This design was run with a modified .lib file in place of the original IHP SG13G2 PDK's. Gate delays, capacitances and power were changed (see the excerpt below), so these are not the results of the original IHP SG13G2. The PDK's .lef, .gds and wire RC files are unchanged.

`src/rtl/bcd_pkg.sv`:
```
// Shared BCD types, digit limits and helpers for the BCD timer.
// Imported by the digit cell and the timer top.
package bcd_pkg;

    typedef logic [3:0] bcd_t;

    localparam bcd_t BCD_MAX = 4'd9;
    localparam bcd_t BCD_MIN = 4'd0;

    // Out-of-range nibbles (A..F) saturate to the largest decimal digit.
    function automatic bcd_t bcd_clamp(input bcd_t d);
        return (d > BCD_MAX) ? BCD_MAX : d;
    endfunction

endpackage

```
`src/rtl/bcd_digit.sv`:
```
// One combinational BCD digit cell: increment or decrement when enabled,
// with carry (up) or borrow (down) out to the next digit.
module bcd_digit
    import bcd_pkg::*;
(
    input  bcd_t d,
    input  logic en,
    input  logic up,
    output bcd_t q,
    output logic co
);

    // Next digit value and ripple out; idle when not enabled.
    always_comb begin
        q  = d;
        co = 1'b0;
        if (en) begin
            if (up) begin
                if (d >= BCD_MAX) begin
                    q  = BCD_MIN;
                    co = 1'b1;
                end else begin
                    q = d + 4'd1;
                end
            end else begin
                if (d == BCD_MIN) begin
                    q  = BCD_MAX;
                    co = 1'b1;
                end else begin
                    q = d - 4'd1;
                end
            end
        end
    end

endmodule

```
`src/rtl/bcd_timer.sv`:
```
// N-digit BCD up/down timer with prescaler, preload, wrap or saturate
// at terminal count, and a lap/freeze display register.
module bcd_timer
    import bcd_pkg::*;
#(
    parameter int NDIG = 3,
    parameter int DVSR = 5_000_000,
    parameter int WRAP = 1
) (
    input  logic              clk,
    input  logic              rst,
    input  logic              go,
    input  logic              clr,
    input  logic              up,
    input  logic              load,
    input  logic [4*NDIG-1:0] load_val,
    input  logic              lap,
    output logic [4*NDIG-1:0] digits,
    output logic [4*NDIG-1:0] disp,
    output logic              tick,
    output logic              tc,
    output logic              done,
    output logic              frozen
);

    localparam int DW = 4 * NDIG;
    localparam int PW = $clog2(DVSR);
    localparam logic [PW-1:0] PMAX = PW'(DVSR - 1);
    localparam bit SAT = (WRAP == 0);

    logic [PW-1:0] psc_q, psc_d;
    logic [DW-1:0] dig_q, dig_d;
    logic [DW-1:0] frz_q, frz_d;
    logic          done_q, done_d;
    logic          frz_on_q, frz_on_d;

    logic [DW-1:0] nxt;
    logic [DW-1:0] ld_clamped;
    logic [NDIG:0] cy;
    logic          at_tc;

    // Count step strobe; clr, load and reset all pre-empt a step.
    always_comb begin
        tick = !rst && !clr && !load && go && !done_q && (psc_q == PMAX);
    end

    // Ripple chain: the carry out of the top digit only fires when every
    // digit sits at the terminal value for the current direction.
    assign cy[0] = tick;

    for (genvar g = 0; g < NDIG; g++) begin : g_dig
        bcd_digit u_dig (
            .d  (dig_q[4*g +: 4]),
            .en (cy[g]),
            .up (up),
            .q  (nxt[4*g +: 4]),
            .co (cy[g+1])
        );
    end

    assign tc = cy[NDIG];

    // Terminal-value detect, used to release a saturated count.
    always_comb begin
        at_tc = 1'b1;
        for (int i = 0; i < NDIG; i++) begin
            if (dig_q[4*i +: 4] != (up ? BCD_MAX : BCD_MIN)) begin
                at_tc = 1'b0;
            end
        end
    end

    // Per-digit clamp of the preload value.
    always_comb begin
        ld_clamped = '0;
        for (int i = 0; i < NDIG; i++) begin
            ld_clamped[4*i +: 4] = bcd_clamp(load_val[4*i +: 4]);
        end
    end

    // Next-state: clr beats load beats count step; lap is independent
    // of load but ignored under clr.
    always_comb begin
        psc_d    = psc_q;
        dig_d    = dig_q;
        done_d   = done_q;
        frz_d    = frz_q;
        frz_on_d = frz_on_q;
        if (clr) begin
            psc_d    = '0;
            dig_d    = '0;
            done_d   = 1'b0;
            frz_on_d = 1'b0;
        end else begin
            if (lap) begin
                if (frz_on_q) begin
                    frz_on_d = 1'b0;
                end else begin
                    frz_on_d = 1'b1;
                    frz_d    = dig_q;
                end
            end
            if (load) begin
                dig_d  = ld_clamped;
                psc_d  = '0;
                done_d = 1'b0;
            end else begin
                if (go && !done_q) begin
                    psc_d = (psc_q == PMAX) ? '0 : psc_q + 1'b1;
                end
                if (tc && SAT) begin
                    done_d = 1'b1;
                end else if (tick) begin
                    dig_d = nxt;
                end else if (done_q && !at_tc) begin
                    done_d = 1'b0;
                end
            end
        end
    end

    // State registers with synchronous reset.
    always_ff @(posedge clk) begin
        if (rst) begin
            psc_q    <= '0;
            dig_q    <= '0;
            frz_q    <= '0;
            done_q   <= 1'b0;
            frz_on_q <= 1'b0;
        end else begin
            psc_q    <= psc_d;
            dig_q    <= dig_d;
            frz_q    <= frz_d;
            done_q   <= done_d;
            frz_on_q <= frz_on_d;
        end
    end

    assign digits = dig_q;
    assign disp   = frz_on_q ? frz_q : dig_q;
    assign done   = done_q;
    assign frozen = frz_on_q;

endmodule
```
`config.mk`:
```
export PLATFORM = ihp-sg13g2
export DESIGN_NAME = bcd_timer
export DESIGN_NICKNAME = d
export VERILOG_FILES = /design/src/rtl/bcd_pkg.sv /design/src/rtl/bcd_digit.sv /design/src/rtl/bcd_timer.sv
export SDC_FILE = /design/constraint.sdc
export NUM_CORES = 1
export LEC_CHECK = 0
export BUFFER_PORTS_ARGS = -buffer_cell sg13g2_buf_4
export CORE_MARGIN = 18
export CORE_UTILIZATION = 47
export DETAILED_ROUTE_END_ITERATION = 16
export GPL_TIMING_DRIVEN = 0
export LIB_FILES = /design/modified/sg13g2_stdcell_typ_1p20V_25C.lib
export PLACE_DENSITY = 0.77
export SLEW_MARGIN = 10
export SYNTH_ARGS = -nofsm -noshare
export SYNTH_HDL_FRONTEND = slang
export SYNTH_HIERARCHICAL = 1
export SYNTH_SLANG_ARGS = --single-unit
```
`constraint.sdc`:
```
create_clock -name clk -period 2.7 [get_ports clk]
set_clock_uncertainty 0.15 [all_clocks]
set_input_delay 0.135 -clock clk [delete_from_list [all_inputs] [get_ports clk]]
set_output_delay 0.135 -clock clk [all_outputs]
set_load 0.01 [all_outputs]
```
`ihp-sg13g2_excerpts/config.mk`:
```
# Some lines of ihp-sg13g2/config.mk
# The design's config.mk overrides what is set with ?=.
export DONT_USE_CELLS += \
sg13g2_lgcp_1 \
sg13g2_sighold \
sg13g2_slgcp_1 \
sg13g2_dfrbp_2
export CORE_MARGIN ?= 17.5
export PLACE_DENSITY ?= 0.65
export MIN_ROUTING_LAYER    ?= Metal2
export MAX_ROUTING_LAYER    ?= Metal5
```
`ihp-sg13g2_excerpts/tech.lef`:
```
# Some lines of ihp-sg13g2/lef/sg13g2_tech.lef
LAYER Metal2
  TYPE ROUTING ;
  DIRECTION VERTICAL ;
  PITCH 0.48 ;
  WIDTH 0.20 ;
END Metal2
LAYER Metal3
  TYPE ROUTING ;
  DIRECTION HORIZONTAL ;
  PITCH 0.42 ;
  WIDTH 0.20 ;
END Metal3
LAYER Metal4
  TYPE ROUTING ;
  DIRECTION VERTICAL ;
  PITCH 0.48 ;
  WIDTH 0.20 ;
END Metal4
LAYER Metal5
  TYPE ROUTING ;
  DIRECTION HORIZONTAL ;
  PITCH 0.42 ;
  WIDTH 0.20 ;
END Metal5
# Some lines of ihp-sg13g2/lef/sg13g2_stdcell.lef
SITE CoreSite
  CLASS CORE ;
  SIZE 0.48 BY 3.78 ;
END CoreSite
```
`ihp-sg13g2_excerpts/setRC.tcl`:
```
# Some lines of ihp-sg13g2/setRC.tcl
# Resistance in kohm and capacitance in pF, per um of wire. Final timing uses extracted values instead.
set_layer_rc -layer Metal2 -resistance 2.53519E-03 -capacitance 1.69121E-04
set_layer_rc -layer Metal3 -resistance 1.54329E-03 -capacitance 1.82832E-04
set_layer_rc -layer Metal4 -resistance 6.31424E-04 -capacitance 1.66454E-04
set_layer_rc -layer Metal5 -resistance 6.84051E-04 -capacitance 8.57431E-05
set_wire_rc -signal -resistance 2.07259E-03 -capacitance 1.73072E-04
set_wire_rc -clock -resistance 2.48603E-03 -capacitance 1.44812E-04
```
`ihp-sg13g2_excerpts/modified/cells.lib`:
```
/* Modified .lib (not the original IHP SG13G2 values) */
/* Excerpt of the modified library that the flow read. It holds, for a selection of cell families,
   the type with the most instances after synthesis (run 1). Some cells of the worst setup path
   after synthesis (run 1) are included. Some of that path's arcs have their delay table, with only
   the index points near the path's slews and loads. Where several tables fit an arc's edges, the
   slowest sets its delay; tables that set no delay on this path are left out. Further tables are
   examples, with their first few index points only. Other cells, attributes and tables are omitted.
   */
/* /design/modified/sg13g2_stdcell_typ_1p20V_25C.lib (modified) */
library (sg13g2_stdcell_typ_1p20V_25C) {
  delay_model : table_lookup;
  capacitive_load_unit (1,pf);
  leakage_power_unit : "1pW";
  time_unit : "1ns";
  voltage_unit : "1V";
  input_threshold_pct_fall : 50;
  input_threshold_pct_rise : 50;
  nom_voltage : 1.2;
  output_threshold_pct_fall : 50;
  output_threshold_pct_rise : 50;
  slew_lower_threshold_pct_fall : 20;
  slew_lower_threshold_pct_rise : 20;
  slew_upper_threshold_pct_fall : 80;
  slew_upper_threshold_pct_rise : 80;
  power_lut_template (POWER_7x7ds1) {
    variable_1 : input_transition_time;
    variable_2 : total_output_net_capacitance;
  }
  lu_table_template (TIMING_DELAY_7x7ds1) {
    variable_1 : input_net_transition;
    variable_2 : total_output_net_capacitance;
  }
  power_lut_template (passive_POWER_7x1ds1) {
    variable_1 : input_transition_time;
  }
  cell (sg13g2_a21oi_1) {
    area : 9.072;
    cell_leakage_power : 125.925;
    pin (Y) {
      direction : "output";
      function : "!((A1*A2)+B1)";
      timing () {
        related_pin : "B1";
        timing_sense : negative_unate;
        timing_type : combinational;
        when : "(A1 * !A2)";
        cell_rise (TIMING_DELAY_7x7ds1) {
          index_1 ("0.0186, 0.0966, 0.174");
          index_2 ("0.001, 0.0234");
          values ( \
            "0.0402691, 0.161873", \
            "0.0650415, 0.193938", \
            "0.0801371, 0.224518" \
          );
        }
      }
    }
    pin (A1) {
      direction : "input";
      capacitance : 0.00280295;
    }
    pin (A2) {
      direction : "input";
      capacitance : 0.00283603;
    }
    pin (B1) {
      direction : "input";
      capacitance : 0.00267681;
    }
  }
  cell (sg13g2_and2_1) {
    area : 9.072;
    cell_leakage_power : 143.114;
    pin (X) {
      direction : "output";
      function : "(A*B)";
    }
    pin (A) {
      direction : "input";
      capacitance : 0.00266969;
    }
    pin (B) {
      direction : "input";
      capacitance : 0.00266293;
    }
  }
  cell (sg13g2_and3_1) {
    area : 12.7008;
    pin (X) {
      direction : "output";
      function : "(A*B*C)";
      timing () {
        related_pin : "A";
        timing_sense : positive_unate;
        timing_type : combinational;
        cell_rise (TIMING_DELAY_7x7ds1) {
          index_1 ("0.174, 0.3294");
          index_2 ("0.001, 0.0234");
          values ( \
            "0.22017, 0.338203", \
            "0.27125, 0.392803" \
          );
        }
      }
    }
    pin (A) {
      direction : "input";
      capacitance : 0.00266251;
    }
    pin (B) {
      direction : "input";
      capacitance : 0.00264013;
    }
    pin (C) {
      direction : "input";
      capacitance : 0.0026486;
    }
  }
  cell (sg13g2_buf_1) {
    area : 7.2576;
    cell_leakage_power : 75.0156;
    pin (X) {
      direction : "output";
      function : "A";
      timing () {
        related_pin : "A";
        timing_sense : positive_unate;
        timing_type : combinational;
        cell_rise (TIMING_DELAY_7x7ds1) {
          index_1 ("0.0186, 0.0966, 0.174");
          index_2 ("0.001, 0.0234");
          values ( \
            "0.0427428, 0.0991709", \
            "0.0713579, 0.128336", \
            "0.0892577, 0.14687" \
          );
        }
      }
    }
    pin (A) {
      direction : "input";
      capacitance : 0.00199178;
    }
  }
  cell (sg13g2_dfrbpq_1) {
    area : 48.9888;
    cell_leakage_power : 275.679;
    pin (Q) {
      direction : "output";
      function : "IQ";
      timing () {
        related_pin : "CLK";
        timing_sense : non_unate;
        timing_type : rising_edge;
        cell_rise (TIMING_DELAY_7x7ds1) {
          index_1 ("0.0186, 0.0966");
          index_2 ("0.001, 0.0234, 0.039");
          values ( \
            "0.137555, 0.194969, 0.233087", \
            "0.170617, 0.228538, 0.266758" \
          );
        }
      }
    }
    pin (CLK) {
      direction : "input";
      capacitance : 0.00268659;
      internal_power () {
        rise_power (passive_POWER_7x1ds1) {
          index_1 ("0.0186, 0.0966");
          values ( \
            "0.00706995, 0.00682272" \
          );
        }
      }
    }
    pin (D) {
      direction : "input";
      capacitance : 0.00137703;
    }
    pin (RESET_B) {
      direction : "input";
      capacitance : 0.00493406;
    }
    ff (IQ,IQN) {
      clear : "RESET_B'";
      clocked_on : "CLK";
      next_state : "D";
    }
  }
  cell (sg13g2_inv_1) {
    area : 5.4432;
    cell_leakage_power : 55.4428;
    pin (Y) {
      direction : "output";
      function : "!(A)";
      timing () {
        related_pin : "A";
        timing_sense : negative_unate;
        timing_type : combinational;
        cell_fall (TIMING_DELAY_7x7ds1) {
          index_1 ("0.174, 0.3294");
          index_2 ("0.001, 0.0234");
          values ( \
            "0.0554475, 0.167085", \
            "0.0703649, 0.223124" \
          );
        }
      }
    }
    pin (A) {
      direction : "input";
      capacitance : 0.00217926;
    }
  }
  cell (sg13g2_mux2_1) {
    area : 18.144;
    cell_leakage_power : 226.632;
    pin (X) {
      direction : "output";
      function : "(!S*A0)+(S*A1)";
      timing () {
        related_pin : "A0";
        timing_sense : positive_unate;
        timing_type : combinational;
        cell_rise (TIMING_DELAY_7x7ds1) {
          index_1 ("0.0186, 0.0966, 0.174");
          index_2 ("0.001, 0.0234, 0.039");
          values ( \
            "0.0917597, 0.173782, 0.225339", \
            "0.133007, 0.215416, 0.267085", \
            "0.161076, 0.244522, 0.296357" \
          );
        }
      }
    }
    pin (A0) {
      direction : "input";
      capacitance : 0.00297519;
    }
    pin (A1) {
      direction : "input";
      capacitance : 0.00308653;
    }
    pin (S) {
      direction : "input";
      capacitance : 0.00540383;
    }
  }
  cell (sg13g2_nand2_1) {
    area : 7.2576;
    cell_leakage_power : 62.5591;
    pin (Y) {
      direction : "output";
      function : "!(A*B)";
    }
    pin (A) {
      direction : "input";
      capacitance : 0.00274163;
    }
    pin (B) {
      direction : "input";
      capacitance : 0.00282921;
    }
  }
  cell (sg13g2_nand4_1) {
    area : 10.8864;
    pin (Y) {
      direction : "output";
      function : "!(A*B*C*D)";
      timing () {
        related_pin : "A";
        timing_sense : negative_unate;
        timing_type : combinational;
        cell_fall (TIMING_DELAY_7x7ds1) {
          index_1 ("0.0186, 0.0966, 0.174");
          index_2 ("0.001, 0.0234");
          values ( \
            "0.0645707, 0.266917", \
            "0.0941107, 0.304536", \
            "0.114924, 0.342102" \
          );
        }
      }
    }
    pin (A) {
      direction : "input";
      capacitance : 0.00272748;
    }
    pin (B) {
      direction : "input";
      capacitance : 0.00285982;
    }
    pin (C) {
      direction : "input";
      capacitance : 0.00287762;
    }
    pin (D) {
      direction : "input";
      capacitance : 0.00284937;
    }
  }
  cell (sg13g2_nor2_1) {
    area : 7.2576;
    cell_leakage_power : 75.4604;
    pin (Y) {
      direction : "output";
      function : "!(A+B)";
      internal_power () {
        related_pin : "B";
        rise_power (POWER_7x7ds1) {
          index_1 ("0.0186, 0.0966, 0.174");
          index_2 ("0.001, 0.0234");
          values ( \
            "0.00145998, 0.00173305", \
            "0.00140546, 0.0015675", \
            "0.00150617, 0.00155305" \
          );
        }
      }
    }
    pin (A) {
      direction : "input";
      capacitance : 0.00319271;
    }
    pin (B) {
      direction : "input";
      capacitance : 0.00306501;
    }
  }
  cell (sg13g2_nor4_1) {
    area : 10.8864;
    pin (Y) {
      direction : "output";
      function : "!(A+B+C+D)";
      timing () {
        related_pin : "C";
        timing_sense : negative_unate;
        timing_type : combinational;
        cell_rise (TIMING_DELAY_7x7ds1) {
          index_1 ("0.0186, 0.0966");
          index_2 ("0.001, 0.0234, 0.039");
          values ( \
            "0.0849393, 0.317157, 0.476638", \
            "0.105762, 0.339637, 0.499671" \
          );
        }
      }
    }
    pin (A) {
      direction : "input";
      capacitance : 0.00313609;
    }
    pin (B) {
      direction : "input";
      capacitance : 0.00315315;
    }
    pin (C) {
      direction : "input";
      capacitance : 0.00312095;
    }
    pin (D) {
      direction : "input";
      capacitance : 0.00297422;
    }
  }
  cell (sg13g2_o21ai_1) {
    area : 9.072;
    cell_leakage_power : 119.042;
    pin (Y) {
      direction : "output";
      function : "!((A1+A2)*B1)";
      timing () {
        related_pin : "A2";
        timing_sense : negative_unate;
        timing_type : combinational;
        cell_fall (TIMING_DELAY_7x7ds1) {
          index_1 ("0.0186, 0.0966");
          index_2 ("0.001, 0.0234, 0.039");
          values ( \
            "0.0574107, 0.195163, 0.288876", \
            "0.0913458, 0.246362, 0.341285" \
          );
        }
      }
      internal_power () {
        related_pin : "B1";
        rise_power (POWER_7x7ds1) {
          index_1 ("0.0186, 0.0966, 0.174");
          index_2 ("0.001, 0.0234");
          values ( \
            "0.00117378, 0.00152972", \
            "0.00106748, 0.00136613", \
            "0.00117025, 0.00126587" \
          );
        }
      }
    }
    pin (A1) {
      direction : "input";
      capacitance : 0.00293325;
    }
    pin (A2) {
      direction : "input";
      capacitance : 0.00290632;
    }
    pin (B1) {
      direction : "input";
      capacitance : 0.00279238;
    }
  }
  cell (sg13g2_or3_1) {
    area : 12.7008;
    cell_leakage_power : 82.9076;
    pin (X) {
      direction : "output";
      function : "(A+B+C)";
      timing () {
        related_pin : "A";
        timing_sense : positive_unate;
        timing_type : combinational;
        cell_rise (TIMING_DELAY_7x7ds1) {
          index_1 ("0.0186, 0.0966, 0.174");
          index_2 ("0.001, 0.0234");
          values ( \
            "0.0871511, 0.178466", \
            "0.142347, 0.234194", \
            "0.179873, 0.273194" \
          );
        }
      }
    }
    pin (A) {
      direction : "input";
      capacitance : 0.00238669;
    }
    pin (B) {
      direction : "input";
      capacitance : 0.00232542;
    }
    pin (C) {
      direction : "input";
      capacitance : 0.00221083;
    }
  }
  cell (sg13g2_tiehi) {
    area : 7.2576;
    cell_leakage_power : 38.3236;
    pin (L_HI) {
      direction : "output";
      function : "1";
    }
  }
  cell (sg13g2_xor2_1) {
    area : 14.5152;
    cell_leakage_power : 160.791;
    pin (X) {
      direction : "output";
      function : "(A^B)";
      timing () {
        related_pin : "A";
        timing_sense : non_unate;
        timing_type : combinational;
        cell_rise (TIMING_DELAY_7x7ds1) {
          index_1 ("0.0186, 0.0966, 0.174");
          index_2 ("0.001, 0.0234, 0.039");
          values ( \
            "0.0980728, 0.318414, 0.469325", \
            "0.145857, 0.373691, 0.525093", \
            "0.175099, 0.420222, 0.572892" \
          );
        }
      }
    }
    pin (A) {
      direction : "input";
      capacitance : 0.00580272;
    }
    pin (B) {
      direction : "input";
      capacitance : 0.00518697;
    }
  }
}
```
Results with the modified .lib:
# Use of the excerpt's cells after synthesis (run 1)
# synth_cell_usage
cell_type	count	total_area_um2
nor2_1	73	529.8
dfrbpq_1	48	2351.5
o21ai_1	25	226.8
nand2_1	22	159.7
inv_1	21	114.3
a21oi_1	19	172.4
buf_1	16	116.1
nor4_1	15	163.3
mux2_1	12	217.7
and2_1	12	108.9
xor2_1	10	145.2
nand4_1	8	87.1
or3_1	4	50.8
and3_1	3	38.1
tiehi	1	7.3
other types (18)	117	1231.6
all cells	406	5720.5

# Slew, load and delay along the worst setup path after synthesis (run 1)
# OpenSTA, ideal clock, no wires.
# synth_path_start
kind	register to register
launch_clk_at_ns	0.0000
# synth_arcs
cell_type	pins	edges	in_slew_ns	output_load_pF	cell_delay_ns	t_out_ns
dfrbpq_1	CLK->Q	rise->rise	0.0000	0.0143	0.1636	0.1636
and2_2	A->X	rise->rise	0.0599	0.0084	0.1732	0.3368
and4_2	C->X	rise->rise	0.0566	0.0108	0.3030	0.6399
nand4_1	A->Y	rise->fall	0.0871	0.0030	0.1091	0.7490
nor2_1	B->Y	fall->rise	0.1028	0.0312	0.2186	0.9675
inv_1	A->Y	rise->fall	0.2368	0.0087	0.1056	1.0731
a21oi_1	B1->Y	fall->rise	0.0776	0.0212	0.1738	1.2470
inv_1	A->Y	rise->fall	0.1840	0.0087	0.0957	1.3427
a21oi_1	B1->Y	fall->rise	0.0688	0.0212	0.1703	1.5130
and3_1	A->X	rise->rise	0.1837	0.0031	0.2343	1.7472
o21ai_1	A2->Y	rise->fall	0.0563	0.0027	0.0850	1.8322
nand2_1	B->Y	fall->rise	0.0705	0.0031	0.0574	1.8896
nor2_1	B->Y	rise->fall	0.0415	0.0026	0.0282	1.9178
and2_1	B->X	fall->fall	0.0326	0.0031	0.1113	2.0292
nor4_1	C->Y	fall->rise	0.0332	0.0014	0.0926	2.1218
# synth_capture
arrival_time_ns	2.1218
t_required_ns	2.4320
setup_slack_ns	0.3102

Results with the modified .lib:
==> results of run 1 <==
==> logic make-up after synthesis <==
family | count (synthesis)
DFF | 48
buffers and inverters | 39
AOI/OAI and AO/OA | 61
xor gates and xnor gates | 19
and+or+nand+nor | 222
other | 2
muxes | 15
==> worst max-delay path: cells and delay by family, from the launching register on <==
| kind | cells | cell delay, ps |
|---|---|---|
| buf+inv | 3 | 310 |
| simple gates | 8 | 1180 |
| compound gates | 4 | 330 |
| mux | 1 | 140 |
| flops | 1 | 190 |
==> placed cells by master, fill, tap and decap left out, types with 2 or more instances in the layout <==
cell type / Yosys / layout
nor2b_1: 14 / 14
or2_1: 2 / 2
nand4_1: 8 / 8
or3_1: 4 / 4
dlygate4sd3_1: 0 / 14
nor2_1: 73 / 73
nor4_1: 15 / 15
nand2b_1: 8 / 8
mux2_2: 3 / 3
nor2b_2: 3 / 3
dfrbpq_1: 48 / 48
nor3_1: 35 / 35
buf_4: 0 / 54
a22oi_1: 9 / 9
and3_1: 3 / 3
and2_1: 12 / 12
and2_2: 4 / 4
a221oi_1: 3 / 3
a21oi_1: 19 / 17
buf_1: 16 / 44
nand3_1: 15 / 15
nand2_1: 22 / 22
o21ai_1: 25 / 25
xnor2_1: 9 / 9
a21oi_2: 0 / 2
a21o_1: 5 / 5
mux2_1: 12 / 12
tiehi: 1 / 48
buf_2: 2 / 3
xor2_1: 10 / 10
inv_1: 21 / 21
==> final timing paths <==
kind / startpoint / endpoint / slack [ps] / depth (start not counted)
hold reg to reg: frz_q[4] / frz_q[4] / 120 / 2
setup / recovery: psc_q[18] / digits[9] / 250 / 16
hold / removal: clr / frz_q[11] / 20 / 4
setup reg to reg: psc_q[18] / digits[9] / 250 / 16
==> synth_stat cells <==
| master | n | area [um2] |
|---|---|---|
| nand3b_1 | 1 | 12.70 |
| xor2_1 | 10 | 145.2 |
| buf_1 | 16 | 116.1 |
| nor2b_1 | 14 | 127.0 |
| tielo | 1 | 7.258 |
| nor2b_2 | 3 | 38.10 |
| and4_2 | 1 | 16.33 |
| nand2b_1 | 8 | 72.58 |
| or3_1 | 4 | 50.80 |
| and2_2 | 4 | 43.55 |
| a21oi_1 | 19 | 172.4 |
| and2_1 | 12 | 108.9 |
| a21o_1 | 5 | 63.50 |
| nand2_1 | 22 | 159.7 |
| o21ai_1 | 25 | 226.8 |
| inv_1 | 21 | 114.3 |
| nor2_1 | 73 | 529.8 |
| and3_1 | 3 | 38.10 |
| buf_2 | 2 | 18.14 |
| and4_1 | 1 | 14.52 |
| nand3_1 | 15 | 136.1 |
| xnor2_1 | 9 | 130.6 |
| nor3_1 | 35 | 317.5 |
| nor4_1 | 15 | 163.3 |
| mux2_1 | 12 | 217.7 |
| or4_1 | 1 | 14.52 |
| mux2_2 | 3 | 59.88 |
| dfrbpq_1 | 48 | 2351 |
| tiehi | 1 | 7.258 |
| a221oi_1 | 3 | 43.55 |
| or2_1 | 2 | 18.14 |
| a22oi_1 | 9 | 97.64 |
| nand4_1 | 8 | 87.09 |
==> registers in the layout, indices dropped and copies added, names as in the netlist <==
signal,flops
digits,12
frozen,1
psc_q,23
frz_q,12
==> power by group through the flow <==
stage                      logic, W  clock network (W)  registers [W]
final                      0.000148           0.000259       0.000637
after global routing       0.000164           0.000290       0.000637
after CTS                  0.000145           0.000265       0.000637
after detailed placement   0.000134                  0       0.000644
after global placement     0.000117                  0       0.000650
after floorplan           0.0000687                  0       0.000647
==> per-stage QoR <==
step	power, W	setup slack (ps)	util (%)	cells	hold WS, ps
floorplan	0.0007159	310.2	-	453	35.76
CTS	0.001047	87.17	62.26	544	0.2880
finish	0.001044	253.2	62.73	550	20.21
global route	0.001091	56.05	62.73	550	21.98
detailed placement	0.0007781	-197.6	59.22	522	114.4
global placement	0.0007672	-58.29	57.72	498	110.1
==> layer usage <==
layer / GRT usage [%] / vias to the layer above / part of all wire (%)
Metal2: 22.95 / 1432 / 56
Metal5: 0 / - / 0.087
Metal3: 10.71 / 164 / 38
Metal4: 0.3244 / 3 / 6.4
Metal1: - / 1682 / -
==> timing repair <==
item,in CTS,in global routing
hold buffers,13,1
hold endpoints to repair,14,1
endpoints found under the setup margin,3,4
resized for setup,2,1
setup buffers,0,5
==> layout make-up <==
class	instances	area, um2
buffer	18	134.3
fill	646	4336
tie	49	355.6
clock buffer	9	130.6
multi-input combinational	317	3117
sequential	48	2351
timing repair buffer	88	1094
inverter	21	114.3
==> flow_summary.toml, run 1 <==
[cts]
h-tree-depth = 3
clk_path_buf_depth = 2
clockRootBuffer = "buf_4"
cts.sinks = 48
cts_tree = "done"
path_clk_slew_ps = 40
clock_latency_ps = 190
cts_buffers = 9

[global_route]
grt_pass1_vias = 3090
antenna_found_initial = 0
grt_util_all_layers_pct = 8.091
grt_overflow = 0
grt_pass1_wl_um = 19850
grt_max_degree = 9

[power_and_ir_drop]
p_int_w = 0.0007934
p_seq_share_pct = 61.0
pwr-share-clk_pct = 24.8
p_switching_w = 0.0002508
p_leak_nw = 208.1
p_comb_share_pct = 14.2
peakVddDrop_mv = 2.062
power_density_nw_per_um2 = 143.1
swShare_pct = 24.01

[route]
final_antenna_net_count = 0
vias_per_cell = 5.965
wl_um = 12700
wl_metal4_um = 814
drtPass1Iterations = 4
wl_metal2_um = 7065
dr_total_vias = 3281
drc_errors = 0
routedWlPerCell_um = 23.08
drt-initial-drc-count = 204
wl_metal3_um = 4804

[synth]
ys_seq_area_share_pct = 41.11
ys_types = 33
synth-xor-area-share_pct = 4.821
synth_simple_gate_area_share_pct = 34.06
ys_ff_latch = 48
yosysWarnings = 6
synth_area_per_cell_um2 = 14.09
netlist_area_um2 = 5721
synth_compound_area_share_pct = 10.56
synth_cells = 406
synth_comb_area_leader = "simple AND/OR/NAND/NOR gates"
muxShareOfSynthArea_pct = 4.853

[setup_path]
cp.required_ps = 2630
cp.arrival_ps = 2370
slowest_delay_ps = 330
start_kind = "flop"
worstSetupEndpointType = "flop"
cp_cell_sequence = "and2_2, and4_2, nand4_1, nor2_1, buf_2, inv_1, a21oi_2, inv_1, a21oi_2, nor2b_1, mux2_2, a22oi_1, o21ai_1, nor2_1, and2_1, nor4_1"
worst-path-max-fanout = 8
crit_type = "reg -> reg"
slowest_stage = "and4_2"

[sta]
max_slew_margin_pct = 83.56
drv_fanout = 0
hold_viol = 0
rsz0062_at_grt = "false"
tns_ps = 0
drv_slew = 0
fmax_ghz = 0.4087
worst_pin_slew_ps = 412.3
fin_crit_ps = 2447
min_period_over_period_pct = 90.62
setup_viol = 0

[finish]
drive_above_1_share_pct = 12.73
final_nets = 571
n_antenna_cell = 0
syn2layout_area_growth_pct = 27.56
fin_area_um2 = 7298

[floorplanning]
coreArea_um2 = 11630
start_util_pct = 49.17
die-area_um2 = 21410
die_w_um = 146.3
tap_cells = 0
row_count = 28
dieHeight_um = 146.3
io_pins = 47

[run]
drv_cap = 0

[hold_path]
min_path_type = "in -> reg"

[placement]
detailed_place.area_um2 = 6889
dp_hpwl_um = 9897
globalplace.congestion = 0.4623
io_buffers = 45

[outcome]
outcome = "completed"
Note: power is estimated with default switching activity, not from simulation.
==> run 2: changes to the inputs <==
--- a/config.mk
+++ b/config.mk
@@ -6,6 +6,7 @@
 export NUM_CORES = 1
 export LEC_CHECK = 0
 export BUFFER_PORTS_ARGS = -buffer_cell sg13g2_buf_4
+export CORE_ASPECT_RATIO = 0.5
 export CORE_MARGIN = 18
 export CORE_UTILIZATION = 47
 export DETAILED_ROUTE_END_ITERATION = 16
Results with the modified .lib:
==> run 2 against run 1 <==
  * Clock power grew 42%
  * Count of clock-buffer cells in the layout unchanged
  * Sequential cell count is the same
  * Sequential power about the same
  * Register-to-register slack worse by 50 ps
  * Routed wire length shrank 10%
  * Design area decreased by 1.0%
  * Final cell count is 1.5% lower
==> flow_summary.toml, run 2 (synthesis gave the netlist of run 1 again) <==
[floorplanning]
die_w_um = 192.0
start_util_pct = 48.66
coreArea_um2 = 11760
row_count = 20
dieHeight_um = 114.0
io_pins = 47
tap_cells = 0
die-area_um2 = 21890

[hold_path]
min_to = "digits[9]"
hp-start = "load_val[9]"
min_path_type = "in -> reg"
whs_path_depth = 3

[global_route]
grt_overflow = 0
grt_pass1_wl_um = 18590
grt_pass1_vias = 3124
antenna_found_initial = 0
grt_util_all_layers_pct = 7.291
grt_max_degree = 9

[placement]
globalplace.congestion = 0.4513
place_inst = 523
io_buffers = 45
dp_hpwl_um = 9005

[route]
dr_total_vias = 3096
routedWlPerCell_um = 21.09
drtPass1Iterations = 6
drt-initial-drc-count = 241
vias_per_cell = 5.712
drc_errors = 0
routed.top_layer = "Metal4"
final_antenna_net_count = 0
wl_metal4_um = 382
wl_metal3_um = 4877
wl_um = 11430
wl_metal2_um = 6170

[finish]
largest_reg_flops = 23
n_antenna_cell = 0
regArea_um2 = 2351
layout_commonest_cell = "nor2_1"
regMostFlops = "psc_q"
fin_cells = 542
drive_above_1_share_pct = 12.92
multi_input_area_um2 = 3121
final_nets = 563
layout_common_cells = "nor2_1 (72), buf_1 (48), dfrbpq_1 (48), tiehi (48), buf_4 (45)"
syn2layout_area_growth_pct = 26.26
fillers = 627

[setup_path]
worstSetupEndpointType = "flop"
r2r_slack_ps = 200
crit-reg2reg-launch = "psc_q[18]"
r2r.worst_path.cells = 16
r2r_end = "digits[9]"
worst-path-max-fanout = 8
cp.arrival_ps = 2370
start_kind = "flop"
crit_type = "reg -> reg"
cp.required_ps = 2570

[sta]
min_period_over_period_pct = 92.52
max_slew_margin_pct = 82.26
hold_viol = 0
drv_fanout = 0
fin_crit_ps = 2498
drv_slew = 0
rsz0062_at_grt = "false"
worst_pin_slew_ps = 444.8
fmax_ghz = 0.4003
setup_viol = 0

[run]
drv_cap = 0

[cts]
cts_tree = "done"
clockRootBuffer = "buf_8"
cts_buffers = 9
path_clk_slew_ps = 30
clock_latency_ps = 140
clk_path_buf_depth = 2
h-tree-depth = 3
cts.sinks = 48

[power_and_ir_drop]
power.total_w = 0.001144
power_density_nw_per_um2 = 158.4
p_leak_nw = 220.3
peakVddDrop_mv = 3.162

[outcome]
outcome = "completed"
-- run 2: worst max-delay path, cell delays in order, from the launching register on --
cell	delay [ps]
dfrbpq_1	190
and2_2	200
and4_2	320
nand4_1	140
nor2_2	100
buf_1	140
inv_1	110
a21oi_2	110
inv_1	110
a21oi_2	130
nor2b_1	110
mux2_2	130
a22oi_1	50
o21ai_1	90
nor2_1	60
and2_1	120
nor4_1	110
-- run 2: metal layers --
metal   up-vias  track usage (%)
Metal4        0           0.1499
Metal5        -                0
Metal1     1666                -
Metal3       79            11.44
Metal2     1351            18.55
-- run 2: where the power goes --
group / internal, W / switching, W / total [W]
Sequential: 0.000631 / 0.00000827 / 0.000639
Clock: 0.000201 / 0.000167 / 0.000369
Combinational: 0.0000570 / 0.0000792 / 0.000136
-- run 2: worst max-delay path by stage --
stage / cells past startpoint / to / startpoint / slack (ps)
floorplan: 14 / digits[11] / psc_q[18] / 310
global placement: 14 / digits[11] / psc_q[18] / -110
detailed placement: 19 / digits[9] / rst / -150
CTS: 16 / digits[9] / psc_q[18] / 20
global route: 16 / digits[9] / psc_q[18] / 4
finish: 16 / digits[9] / psc_q[18] / 200
-- run 2: area by class of cell --
| cell class | instances | area share, % |
|---|---|---|
| Multi-Input combinational cell | 317 | 43.21 |
| Clock buffer | 9 | 2.939 |
| Buffer | 18 | 1.859 |
| Timing Repair Buffer | 80 | 12.94 |
| Inverter | 21 | 1.583 |
| Tie cell | 49 | 4.923 |
| Sequential cell | 48 | 32.55 |
-- run 2: stage by stage --
stage                     utilization, %  setup WS, ps  hold slack, ps  instance area [um2]  TNS [ps]
after floorplan                        -         310.2           35.76                 6062         0
after global routing               61.44         4.117           16.14                 7223         0
after global placement             57.11        -107.0           109.7                 6715    -307.7
final                              61.44         201.9           30.48                 7223         0
after CTS                          60.93         23.20           21.54                 7163         0
after detailed placement           58.66        -154.9           117.1                 6897    -479.9
-- run 2: timing repair --
action	in CTS	in global routing
hold endpoints to repair	4	0
hold buffers	3	0
setup buffers	0	7
setup endpoints to repair	3	4
gates resized for setup	1	2
